File: src/rtl/hilo_mult_seq_if.sv
// rtl/hilo_mult_seq_if.sv - control, multiplier and HI/LO signal bundle for hilo_mult_seq
//
// Ports (signals carried by the interface):
//   start      : mult request from the main control unit
//   mthi/mtlo  : write wdata into HI / LO
//   wdata      : 32-bit data for mthi/mtlo
//   mult_hi/lo : 32-bit Hi/Lo result from the Booth multiplier
//   mult_start : one-cycle load pulse to the multiplier's local reset
//   busy       : operation in flight (pipeline stall)
//   done       : one-cycle completion pulse
//   hi_out/lo_out : architectural HI / LO registers
// Modports: master = control unit + multiplier side, slave = sequencer.
interface hilo_mult_seq_if;
    logic        start;
    logic        mthi;
    logic        mtlo;
    logic [31:0] wdata;
    logic [31:0] mult_hi;
    logic [31:0] mult_lo;
    logic        mult_start;
    logic        busy;
    logic        done;
    logic [31:0] hi_out;
    logic [31:0] lo_out;

    modport master (
        output start, mthi, mtlo, wdata, mult_hi, mult_lo,
        input  mult_start, busy, done, hi_out, lo_out
    );

    modport slave (
        input  start, mthi, mtlo, wdata, mult_hi, mult_lo,
        output mult_start, busy, done, hi_out, lo_out
    );
endinterface

File: src/rtl/hilo_mult_seq.sv
// rtl/hilo_mult_seq.sv - sequencer and HI/LO register stage around the iterative Booth multiplier
//
// Ports:
//   clk   : rising-edge clock
//   reset : synchronous reset, active low
//   bus   : hilo_mult_seq_if.slave (start/mthi/mtlo/wdata/mult_hi/mult_lo in;
//           mult_start/busy/done/hi_out/lo_out out)
// Flow: IDLE -start-> LAUNCH (mult_start) -> RUN (MULT_CYCLES edges) -> CAPTURE
//       (latch mult_hi/mult_lo, pulse done) -> IDLE.
// Every output is a register or a decode of the state register; no input
// reaches an output combinationally.
module hilo_mult_seq #(
    parameter int MULT_CYCLES = 32,
    parameter int CNT_W       = 6
) (
    input  logic           clk,
    input  logic           reset,
    hilo_mult_seq_if.slave bus
);

    typedef enum logic [1:0] {
        IDLE    = 2'd0,
        LAUNCH  = 2'd1,
        RUN     = 2'd2,
        CAPTURE = 2'd3
    } state_t;

    state_t             state, state_nxt;
    logic [CNT_W-1:0]   cnt, cnt_nxt;
    logic [31:0]        hi_q, hi_nxt;
    logic [31:0]        lo_q, lo_nxt;
    logic               done_q, done_nxt;

    always_ff @(posedge clk) begin
        if (!reset) begin
            state  <= IDLE;
            cnt    <= '0;
            hi_q   <= '0;
            lo_q   <= '0;
            done_q <= 1'b0;
        end else begin
            state  <= state_nxt;
            cnt    <= cnt_nxt;
            hi_q   <= hi_nxt;
            lo_q   <= lo_nxt;
            done_q <= done_nxt;
        end
    end

    always_comb begin
        state_nxt = state;
        cnt_nxt   = cnt;
        hi_nxt    = hi_q;
        lo_nxt    = lo_q;
        done_nxt  = 1'b0;

        unique case (state)
            IDLE: begin
                // start has priority; a register write in the same cycle is dropped
                if (bus.start) begin
                    state_nxt = LAUNCH;
                end else begin
                    if (bus.mthi) hi_nxt = bus.wdata;
                    if (bus.mtlo) lo_nxt = bus.wdata;
                end
            end
            LAUNCH: begin
                // the multiplier loads on this edge; its MULT_CYCLES iterations follow
                cnt_nxt   = CNT_W'(MULT_CYCLES);
                state_nxt = RUN;
            end
            RUN: begin
                // cnt is always >= 1 here, so the decrement cannot wrap
                cnt_nxt = cnt - CNT_W'(1);
                if (cnt == CNT_W'(1)) state_nxt = CAPTURE;
            end
            CAPTURE: begin
                hi_nxt    = bus.mult_hi;
                lo_nxt    = bus.mult_lo;
                done_nxt  = 1'b1;
                state_nxt = IDLE;
            end
            default: state_nxt = IDLE;
        endcase
    end

    assign bus.mult_start = (state == LAUNCH);
    assign bus.busy       = (state != IDLE);
    assign bus.done       = done_q;
    assign bus.hi_out     = hi_q;
    assign bus.lo_out     = lo_q;

endmodule

File: src/flat_wrapper.sv
// flat-port wrapper written by rule: the top's interface ports become plain ports
module hilo_mult_seq_flat 
#(
    parameter int MULT_CYCLES = 32,
    parameter int CNT_W       = 6
)
  (clk, reset, bus_start, bus_mthi, bus_mtlo, bus_wdata, bus_mult_hi, bus_mult_lo, bus_mult_start, bus_busy, bus_done, bus_hi_out, bus_lo_out);
  hilo_mult_seq_if bus_i ();
  input  logic clk;
  input  logic reset;
  input wire logic [$bits(bus_i.start)-1:0] bus_start;
  input wire logic [$bits(bus_i.mthi)-1:0] bus_mthi;
  input wire logic [$bits(bus_i.mtlo)-1:0] bus_mtlo;
  input wire logic [$bits(bus_i.wdata)-1:0] bus_wdata;
  input wire logic [$bits(bus_i.mult_hi)-1:0] bus_mult_hi;
  input wire logic [$bits(bus_i.mult_lo)-1:0] bus_mult_lo;
  output wire logic [$bits(bus_i.mult_start)-1:0] bus_mult_start;
  output wire logic [$bits(bus_i.busy)-1:0] bus_busy;
  output wire logic [$bits(bus_i.done)-1:0] bus_done;
  output wire logic [$bits(bus_i.hi_out)-1:0] bus_hi_out;
  output wire logic [$bits(bus_i.lo_out)-1:0] bus_lo_out;
  assign bus_i.start = bus_start;
  assign bus_i.mthi = bus_mthi;
  assign bus_i.mtlo = bus_mtlo;
  assign bus_i.wdata = bus_wdata;
  assign bus_i.mult_hi = bus_mult_hi;
  assign bus_i.mult_lo = bus_mult_lo;
  assign bus_mult_start = bus_i.mult_start;
  assign bus_busy = bus_i.busy;
  assign bus_done = bus_i.done;
  assign bus_hi_out = bus_i.hi_out;
  assign bus_lo_out = bus_i.lo_out;
  hilo_mult_seq #(.MULT_CYCLES(MULT_CYCLES), .CNT_W(CNT_W)) u_core (.clk(clk), .reset(reset), .bus(bus_i));
endmodule
File: config.mk
export PLATFORM = asap7
export DESIGN_NAME = hilo_mult_seq_flat
export DESIGN_NICKNAME = d
export VERILOG_FILES = /design/src/rtl/hilo_mult_seq_if.sv /design/src/rtl/hilo_mult_seq.sv /design/src/flat_wrapper.sv
export SDC_FILE = /design/constraint.sdc
export NUM_CORES = 1
export LEC_CHECK = 0
export ABC_CLOCK_PERIOD_IN_PS = 210
export BUFFER_PORTS_ARGS = -buffer_cell BUFx2_ASAP7_75t_R
export CORE_MARGIN = 1
export CORE_UTILIZATION = 50
export CORNER = BC
export DETAILED_ROUTE_END_ITERATION = 16
export PLACE_DENSITY_LB_ADDON = 0.1
export SKIP_LAST_GASP = 1
export SLEW_MARGIN = 10
export SYNTH_ARGS = -nofsm -noshare
export SYNTH_HDL_FRONTEND = slang
export SYNTH_SLANG_ARGS = --single-unit
File: constraint.sdc
# times in ps, capacitances in fF
create_clock -name clk -period 210 [get_ports clk]
set_input_delay 42 -clock clk [delete_from_list [all_inputs] [get_ports clk]]
set_output_delay 42 -clock clk [all_outputs]
set_load 2 [all_outputs]
==> metrics.md, run 1 <==
| Metric | Value |
|---|---|
| Maximum clock frequency | 4840 MHz |
| Final wirelength | 1.32 mm |
| Minimum clock period | 207 ps |
| Global routing M3 resource utilization | 20.2% |
| XOR/XNOR Fraction of Synth Area | 0.293% |
| Unrepaired setup endpoints after global routing | yes |
| GRT Resource Usage Total | 10.4% |
| Global placer's final weighted congestion | 0.555 |
| DP HPWL | 973 um |
| CP peak stage delay | 53 ps |
| DR vias | 4646 |
| Vias in the first global route | 4583 |
| Syn_nets | 556 |
| Max FO, Critical Path | 32 |
| Pin count of the biggest net entering global routing | 38 |
| P_leak | 45.1 nW |
| Vias/cell | 6.69 |
| Critical path required time | 248 ps |
| Simple-gate share of the synthesized area | 16.4% |
| Total congestion overflow | 0 |
| Cell family with most CP delay | compound AO/OA/AOI/OAI gates |
| Mapped cell area | 54.8 um^2 |
| Post-synthesis register bit count | 73 |
| Syn Area/Cell | 0.120 um^2 |
| Clock root cell | BUFx2 |
| ANT cells | 0 |
| Skew-Pair Late Insertion Delay | 46 ps |
| Most used DFF post-synth | DFFHQNx1 |
| Cell taking the most area after synthesis | DFFHQNx1 |
| Endpoints failing setup | 0 |
| Register area share after synthesis | 38.9% |
| CP Class | flip-flop to flip-flop |
| P&R area growth vs syn | 26.3% |
| Synth async-reset ratio | 0% |
| Top post-synthesis cells by area | DFFHQNx1 (39%), OA211x2 (14%), AO21x1 (11%) |
| Final WS setup | 3.31 ps |
| Post-synth top cells | DFFHQNx1 (73), INVx1 (73), AO21x1 (66), OA211x2 (64), OR2x2 (64) |
| CTS tree | done |
| Post-synthesis compound-gate area fraction | 32.5% |
| Synth cell types | 26 |
| R2r setup slk | 3 ps |
| MaxCap Viol Count | 0 |
| Die height | 12.5 um |
| Fin crit share | 98.4% |
| Worst-path cell chain | BUFx3 > OR2x6 > OA31x2 > OR2x2 > OA211x2 |
| Worst path slowest cell | OA31x2 |
| Die Width | 12.5 um |
| H-tree Lvls | 3 |
| Post-Place Setup Slack | 4.44 ps |
| M4 Use GR | 4.48% |
| Nets | 716 |
| CTS sink cnt | 73 |
| Max Slew Vio Count | 0 |
| Worst Path Arrival | 245 ps |
| Top Usage Layer GRT | M2 |
| First-pass GRT wire length | 2.06 mm |
| GR Util M2 | 21.8% |
| I/O pin cnt | 168 |
| Status | finished clean |
| Synthesis warning total | 1 |
| Cells after Synth | 455 |
| Buffer and inverter count on the worst path | 1 |
| Num CTS Buffers | 9 |
| Combinational family with the most area after synthesis | compound AO/OA/AOI/OAI gates |
| Hold WS | 26.0 ps |
| Critical path launch point type | flip-flop |
| Hold-fix buffers, CTS | 0 |
| Min-delay worst type | input port to flip-flop |
| Worst VDD drop | 0.00698 V |
| Cell Pwr Density | 18200 mW/mm^2 |
| Max transition margin | 73.5% |
| Effective utilization at floorplan | 51.2% |
| Clk_skew | 3.75 ps |
| 1st-pass router iterations | 3 |
| DR iter-0 viols | 128 |
| Fraction of layout cells with a size suffix above 1 | 61.7% |
| Clock slew at reported path FFs | 25 ps |
| # rows | 38 |
| DRC viols | 0 |
| CP endpoint kind | flip-flop |
| DR WL/cell | 1.90 um |
| Die ar. | 155 um^2 |
| Post-DRT Antenna Nets | 0 |
| Worst-Margin Slew | 84.7 ps |
| Final hold vios | 0 |
| Adder-cell area share of the yosys netlist | 0% |
| Max Root-Sink Buffers | 2 |
| Core ar. | 107 um^2 |
| Synth top area share | 38.9% |
| Port bufs | 167 |
[what timing repair did]
| item | 4_1_cts | 5_1_grt |
|---|---|---|
| cloned | 1 | 0 |
| pin swaps | 0 | 0 |
| setup buffers | 4 | 0 |
| resized for setup | 5 | 1 |
| endpoints found under the setup margin | 1 | 56 |
[layout make-up]
| class | count | area [um^2] |
|---|---|---|
| flip-flops and latches | 73 | 21.3 |
| clock buffers | 14 | 1.18 |
| fillers | 609 | 37.8 |
| repair buffers | 186 | 14.2 |
| multi-input cells | 271 | 26.9 |
| well taps | 76 | 2.22 |
| inverters | 74 | 3.25 |
[registers in the layout, indices dropped and copies added, names as in the netlist]
register and cells:
u_core.bus.hi_out 32, u_core.bus.lo_out 32, u_core.bus.done 1, u_core.state 2, u_core.cnt 6
[metrics by stage]
stage	TNS (ps)	std cells	utilization, %	instance area, um^2	total power, mW
after floorplan	0	455	-	54.8	0.888
after global placement	0	675	63.0	67.3	0.989
after detailed placement	0	675	63.0	67.3	0.991
after CTS	0	694	64.6	69.1	1.26
after global routing	-109	694	64.7	69.1	1.30
final	0	694	64.7	69.1	1.26
[kinds of logic (layout without fill, tap and decap cells)]
kind of cell    Yosys count  in the layout
simple gates             98             98
buf+inv                 111            274
flops                    73             73
xor+xnor                  1              1
compound gates          172            172
[placed cells by master (no fill, tap or decap), types with 6 or more instances in the layout]
cell      netlist  final
NAND2x1         6      6
BUFx3           1     14
AO21x1         66     66
OA211x2        64     64
AND2x2          7      7
INVx1          73     73
DFFHQNx1       73     71
BUFx2          28    179
OA21x2         37     37
OR2x2          64     64
[worst paths after layout]
check                           cells after the start                    to       startpoint
worst max-delay path                                5  u_core.bus.hi_out[4]  u_core.state[0]
worst min-delay path                                3       u_core.state[0]        bus_start
worst min register to register                      2         u_core.cnt[4]    u_core.cnt[4]
worst max register to register                      5  u_core.bus.hi_out[4]  u_core.state[0]
[tightest hold or removal path: stages]
cell,delay (ps)
BUFx2,15
AO32x1,15
AND3x1,12
[layer usage]
| layer | vias up | wire length (um) |
|---|---|---|
| M1 | 1841 | - |
| M2 | 2390 | 469 |
| M3 | 312 | 601 |
| M4 | 103 | 155 |
| M5 | 0 | 96 |
| M6 | 0 | 0 |
| M7 | - | 0 |
[report_power, final]
group | leakage [nW] | switching (mW) | internal [mW]
Clock | 0.794 | 0.169 | 0.113
Combinational | 32.4 | 0.167 | 0.204
Sequential | 11.9 | 0.0173 | 0.588
(Power assumes the default switching activity.)
==> run 2, diff against run 1 <==
--- a/config.mk
+++ b/config.mk
@@ -7,12 +7,12 @@
 export LEC_CHECK = 0
 export ABC_CLOCK_PERIOD_IN_PS = 210
 export BUFFER_PORTS_ARGS = -buffer_cell BUFx2_ASAP7_75t_R
+export CORE_ASPECT_RATIO = 0.6
 export CORE_MARGIN = 1
 export CORE_UTILIZATION = 50
 export CORNER = BC
 export DETAILED_ROUTE_END_ITERATION = 16
 export PLACE_DENSITY_LB_ADDON = 0.1
-export SKIP_LAST_GASP = 1
 export SLEW_MARGIN = 10
 export SYNTH_ARGS = -nofsm -noshare
 export SYNTH_HDL_FRONTEND = slang
==> run 2 against run 1 <==
Wire length grew 1.7%. Count of clock-buffer cells in the layout down 2. Total power is 5.9% higher. Design area down 0.82%. Register-to-register slack better by 9 ps. Utilization is 0.47 points higher. Flip-flop and latch count stayed put. Clock skew shrank 0.67 ps. Clock power is 27% higher. Cell count decreased by 3.0%.
==> metrics.md, run 2 (synthesized netlist as in run 1, its figures left out) <==
| Metric | Value |
|---|---|
| Sequential standard cell area | 21.3 um^2 |
| Worst Path Arrival | 161 ps |
| Max transition margin | 74.7% |
| DP HPWL | 1.01 mm |
| Critical path launch point type | flip-flop |
| H-tree Lvls | 3 |
| Global placer's final weighted congestion | 0.572 |
| Depth of the most critical reg-to-reg path | 5 |
| Cell family with most CP delay | flip-flops |
| # rows | 29 |
| Maximum clock frequency | 4930 MHz |
| Buffer and inverter count on the worst path | 2 |
| FF-to-FF End | u_core.bus.hi_out[8] |
| Critical R2R Launch | u_core.state[1] |
| Worst-Margin Slew | 81.0 ps |
| Minimum clock period | 203 ps |
| Clk_skew | 3.08 ps |
| Max Root-Sink Buffers | 2 |
| Final wirelength | 1.34 mm |
| Post-route cell area | 68.6 um^2 |
| Worst path slowest cell | DFFHQNx2 |
| DR WL/cell | 2.00 um |
| Unrepaired setup endpoints after global routing | no |
| I/O pin cnt | 168 |
| Most frequent cells in the layout | BUFx2 (167), INVx1 (72), DFFHQNx1 (71) |
| Critical path required time | 168 ps |
| MaxCap Viol Count | 0 |
| Pin count of the biggest net entering global routing | 46 |
| Total congestion overflow | 0 |
| ANT cells | 0 |
| CP Class | flip-flop to output pin |
| CP peak stage delay | 46 ps |
| Vias in the first global route | 4438 |
| DR vias | 4675 |
| Post-Route Setup TNS | 0 ps |
| Endpoints failing setup | 0 |
| Hold-fix buffers, CTS | 0 |
| Worst-path cell chain | BUFx6f > AND2x2 > BUFx2 |
| Clock slew at reported path FFs | 18 ps |
| R2r setup slk | 13 ps |
| Placed Area | 66.6 um^2 |
| Die height | 10.1 um |
| Power, Total | 1.33 mW |
| Worst Hold Path EP | u_core.state[0] |
| Area of the multi-input gates | 26.9 um^2 |
| First-pass GRT wire length | 2.11 mm |
| P&R area growth vs syn | 25.2% |
| Core ar. | 105 um^2 |
| Max FO, Critical Path | 32 |
| Final hold vios | 0 |
| Die Width | 15.5 um |
| Status | finished clean |
| # fillers | 606 |
| GRT Resource Usage Total | 10.6% |
| CP endpoint kind | output pin |
| Nets | 711 |
| Fraction of layout cells with a size suffix above 1 | 61.6% |
| CTS sink cnt | 73 |
| Port bufs | 167 |
| Cell Pwr Density | 19400 mW/mm^2 |
| 1st-pass router iterations | 2 |
| DR iter-0 viols | 99 |
| DRC viols | 0 |
| Hold depth | 3 |
| P_leak | 44.9 nW |
| Fin crit share | 96.5% |
| Min-delay src | bus_start |
| Min-delay worst type | input port to flip-flop |
| Most common cell after layout, fill and taps aside | BUFx2 |
| Num CTS Buffers | 9 |
| Effective utilization at floorplan | 52.0% |
| Vias/cell | 6.95 |
| CTS tree | done |
| Max Slew Vio Count | 0 |
| Skew-Pair Late Insertion Delay | 47 ps |
| Post-DRT Antenna Nets | 0 |
| Clock root cell | BUFx4 |
| Worst VDD drop | 0.00610 V |
| Die ar. | 157 um^2 |
run 2: cell count changes in the layout (fill, tap and decap cells not counted), sizes merged:
cell	delta
BUF	-7
INV	+4
run 2: cell type report:
class                           instances  share of cell area [%]
Clock inverter                          4                   0.425
Inverter                               74                    4.76
Multi-Input combinational cell        271                    39.3
Clock buffer                           12                    2.02
Timing Repair Buffer                  181                    20.0
Sequential cell                        73                    31.1
Tap cell                               58                    2.47
run 2: repair_timing:
item | 4_1_cts | 5_1_grt
endpoints found under the setup margin | 1 | 1
resized for setup | 7 | 1
setup buffers | 2 | 0
run 2: stage by stage:
stage / hold WS, ps / utilization (%) / worst slack [ps] / cells
after floorplan: 44.4 / - / 42.7 / 455
after global placement: 46.3 / 63.2 / 11.1 / 655
after detailed placement: 47.8 / 63.2 / 9.13 / 655
after CTS: 24.4 / 65.1 / 2.55 / 673
after global routing: 23.3 / 65.1 / 0.687 / 673
final: 25.8 / 65.1 / 7.25 / 673
run 2: worst max-delay path by stage:
stage | slack (ps) | cells after the start | startpoint | endpoint
6_report | 7 | 3 | u_core.state[1] | bus_mult_start
5_1_grt | 0.7 | 4 | u_core.state[0] | bus_mult_start
4_1_cts | 3 | 4 | u_core.state[0] | bus_mult_start
3_5_place_dp | 9 | 4 | u_core.state[0] | u_core.bus.hi_out[7]
3_3_place_gp | 11 | 5 | u_core.state[1] | u_core.state[0]
2_1_floorplan | 43 | 7 | u_core.state[0] | u_core.bus.hi_out[0]
run 2: power breakdown:
part | total, mW | internal, mW | switching (mW)
logic | 0.367 | 0.200 | 0.167
registers | 0.607 | 0.590 | 0.0172
clock network | 0.358 | 0.167 | 0.191
total | 1.33 | 0.957 | 0.375
run 2: layer usage:
layer,vias to the layer above,GRT usage (%),routed length [um]
M1,1833,-,-
M2,2400,23.8,524
M3,346,18.0,551
M4,96,6.62,190
M5,0,3.89,77
M6,0,0,0
M7,-,0,0
run 2: worst min-delay path: stages:
cell	delay, ps
BUFx2	15
AO32x1	15
AND3x1	12
==> run 3, diff against run 2 <==
--- a/config.mk
+++ b/config.mk
@@ -5,6 +5,7 @@
 export SDC_FILE = /design/constraint.sdc
 export NUM_CORES = 1
 export LEC_CHECK = 0
+export ABC_AREA = 1
 export ABC_CLOCK_PERIOD_IN_PS = 210
 export BUFFER_PORTS_ARGS = -buffer_cell BUFx2_ASAP7_75t_R
 export CORE_ASPECT_RATIO = 0.6
@@ -12,6 +13,7 @@
 export CORE_UTILIZATION = 50
 export CORNER = BC
 export DETAILED_ROUTE_END_ITERATION = 16
+export GPL_TIMING_DRIVEN = 0
 export PLACE_DENSITY_LB_ADDON = 0.1
 export SLEW_MARGIN = 10
 export SYNTH_ARGS = -nofsm -noshare
==> run 3 against run 2 <==
Utilization down 0.92 points. Flip-flop and latch count is the same. Sequential power up 12%. Combinational power grew 92%. Maximum frequency grew 0.26%. Wire length rose by 9.2%. Synthesized area rose by 17%. Count of clock-buffer cells in the layout grew 3. Design area up 18%. Worst setup slack improved by 0.52 ps. Global-route usage is 0.38 points lower. Non-clock buffer count increased by 22. Largest power group is now combinational logic.
==> metrics.md, run 3 <==
| Metric | Value |
|---|---|
| Max Slew Vio Count | 0 |
| Skew-Pair Late Insertion Delay | 47 ps |
| Total congestion overflow | 0 |
| First-pass GRT wire length | 2.35 mm |
| Synth cell types | 19 |
| Clk_skew | 2.51 ps |
| FF-to-FF End | u_core.bus.hi_out[23] |
| Placed Area | 78.1 um^2 |
| Effective utilization at floorplan | 50.9% |
| 1st-pass router iterations | 3 |
| Fin crit share | 96.3% |
| Synth async-reset ratio | 0% |
| Max transition margin | 82.0% |
| Mapped cell area | 64.2 um^2 |
| H-tree Lvls | 3 |
| Max Root-Sink Buffers | 2 |
| Seq pwr share | 36.2% |
| Unrepaired setup endpoints after global routing | no |
| Hold WS | 18.9 ps |
| Register area share after synthesis | 33.2% |
| Global placer's final weighted congestion | 0.561 |
| Die ar. | 179 um^2 |
| Max FO, Critical Path | 8 |
| Most frequent cells in the layout | BUFx2 (178), OAI21x1 (163), INVx1 (136) |
| Cells after Synth | 571 |
| Net switching power | 0.628 mW |
| Minimum clock period | 202 ps |
| R2r setup slk | 20 ps |
| M2 Routed Length | 649 um |
| Die Width | 16.6 um |
| I/O pin cnt | 168 |
| Status | finished clean |
| Clock Power Share | 26.2% |
| Power, Total | 1.88 mW |
| Maximum clock frequency | 4940 MHz |
| P_leak | 46.8 nW |
| Internal power | 1.25 mW |
| Synth top area share | 33.2% |
| Final wirelength | 1.47 mm |
| Worst Path Arrival | 160 ps |
| Num CTS Buffers | 9 |
| P&R area growth vs syn | 26.0% |
| Simple-gate share of the synthesized area | 21.7% |
| Critical path required time | 168 ps |
| Cells after DPL | 801 |
| Clock slew at reported path FFs | 18 ps |
| Clock root cell | BUFx4 |
| Adder-cell area share of the yosys netlist | 0% |
| CTS sink cnt | 73 |
| Depth of the most critical reg-to-reg path | 8 |
| DR iter-0 viols | 93 |
| Most used DFF post-synth | DFFHQNx1 |
| Cell taking the most area after synthesis | DFFHQNx1 |
| CTS tree | done |
| Worst Setup SP | u_core.state[0] |
| Port bufs | 166 |
| DRC viols | 0 |
| GRT Resource Usage Total | 10.2% |
| Sw frac | 33.4% |
| Post-synthesis register bit count | 73 |
| Post-synthesis compound-gate area fraction | 30.9% |
| Nets | 851 |
| Sequential standard cell area | 21.3 um^2 |
| End point of the critical path | bus_mult_start |
| Most common cell in the netlist | OAI21x1 |
| Highest metal used | M5 |
| Final WS setup | 7.77 ps |
| CP Class | flip-flop to output pin |
| Fraction of layout cells with a size suffix above 1 | 38.7% |
| Post-Layout Cell Count | 819 |
| Post-DRT Antenna Nets | 0 |
| CP most frequent cell | INVx2 |
| Syn Area/Cell | 0.112 um^2 |
| Most common cell after layout, fill and taps aside | BUFx2 |
| # fillers | 747 |
| M3 wire len | 584 um |
| MaxCap Viol Count | 0 |
| Endpoints failing setup | 0 |
| Worst-Margin Slew | 57.7 ps |
| Critical path launch point type | flip-flop |
| DR vias | 5050 |
| Syn_nets | 672 |
| Final hold vios | 0 |
| Worst VDD drop | 0.00654 V |
| Post-Place Setup Slack | 21.6 ps |
| Min-delay worst type | input port to flip-flop |
| Post-synth top cells | OAI21x1 (163), INVx1 (138), DFFHQNx1 (73), NOR2x1 (70), AND2x2 (67) |
| Core ar. | 126 um^2 |
| Worst-path cell chain | BUFx4f > INVx2 > NAND2x2 > INVx2 > BUFx2 |
| ANT cells | 0 |
| Vias/cell | 6.17 |
| Worst path slowest cell | DFFHQNx1 |
| Area of the multi-input gates | 33.8 um^2 |
| # rows | 32 |
| CP peak stage delay | 39 ps |
| Critical R2R Launch | u_core.state[1] |
| Combinational power share | 37.5% |
| Pin count of the biggest net entering global routing | 13 |
| Routed wl M4 | 147 um |
| Combinational family with the most area after synthesis | compound AO/OA/AOI/OAI gates |
| Post-route cell area | 80.9 um^2 |
| Synthesis warning total | 1 |
| Die height | 10.8 um |
| DR WL/cell | 1.79 um |
| Top post-synthesis cells by area | DFFHQNx1 (33%), OAI21x1 (30%), NOR2x1 (9.5%) |
| Post-Route Setup TNS | 0 ps |
| CP endpoint kind | output pin |
| Cell Pwr Density | 23200 mW/mm^2 |
| Vias in the first global route | 5067 |
| XOR/XNOR Fraction of Synth Area | 0% |
| Final core area utilization | 64.2% |
| DP HPWL | 1.19 mm |
run 3: cell type report:
class,instances,share of cell area [%]
multi-input cells,325,41.8
flip-flops and latches,73,26.3
repair buffers,168,15.2
inverters,138,7.50
plain buffers,35,3.89
clock buffers,15,2.94
well taps,64,2.31
clock inverters,1,0.0901
run 3: repair_timing:
action	4_1_cts	5_1_grt
gates resized for setup	4	0
endpoints found under the setup margin	1	1
setup buffers	0	2
hold buffers	0	0
pin swaps	1	1
run 3: worst min path at each step:
| stage | startpoint | end | depth (start not counted) |
|---|---|---|---|
| final | bus_wdata[23] | u_core.bus.lo_out[23] | 5 |
| after global routing | bus_mult_lo[10] | u_core.bus.lo_out[10] | 5 |
| after CTS | bus_wdata[23] | u_core.bus.lo_out[23] | 5 |
| after detailed placement | u_core.cnt[5] | u_core.cnt[5] | 2 |
| after global placement | u_core.cnt[5] | u_core.cnt[5] | 2 |
| after floorplan | u_core.cnt[5] | u_core.cnt[5] | 2 |
run 3: power groups by stage:
stage	clock (mW)	sequential [mW]	combinational (mW)
final	0.493	0.681	0.705
after global routing	0.510	0.684	0.737
after CTS	0.494	0.681	0.705
after detailed placement	0	0.700	0.700
after global placement	0	0.699	0.697
after floorplan	0	0.694	0.539
run 3: critical path, delay by kind of cell, from the launching register on:
kind | cells | cell delay (ps)
DFF | 1 | 39
and+or+nand+nor | 1 | 13
buffers and inverters | 4 | 59
run 3: per-layer routing:
metal / vias to the layer above / track usage (%)
M7: - / 0
M6: 0 / 0
M5: 0 / 3.24
M4: 100 / 4.51
M3: 316 / 17.3
M2: 2556 / 25.1
M1: 2078 / -
run 3: cell families after synthesis:
family          after synthesis
buf+inv                     173
compound gates              170
simple gates                155
flops                        73
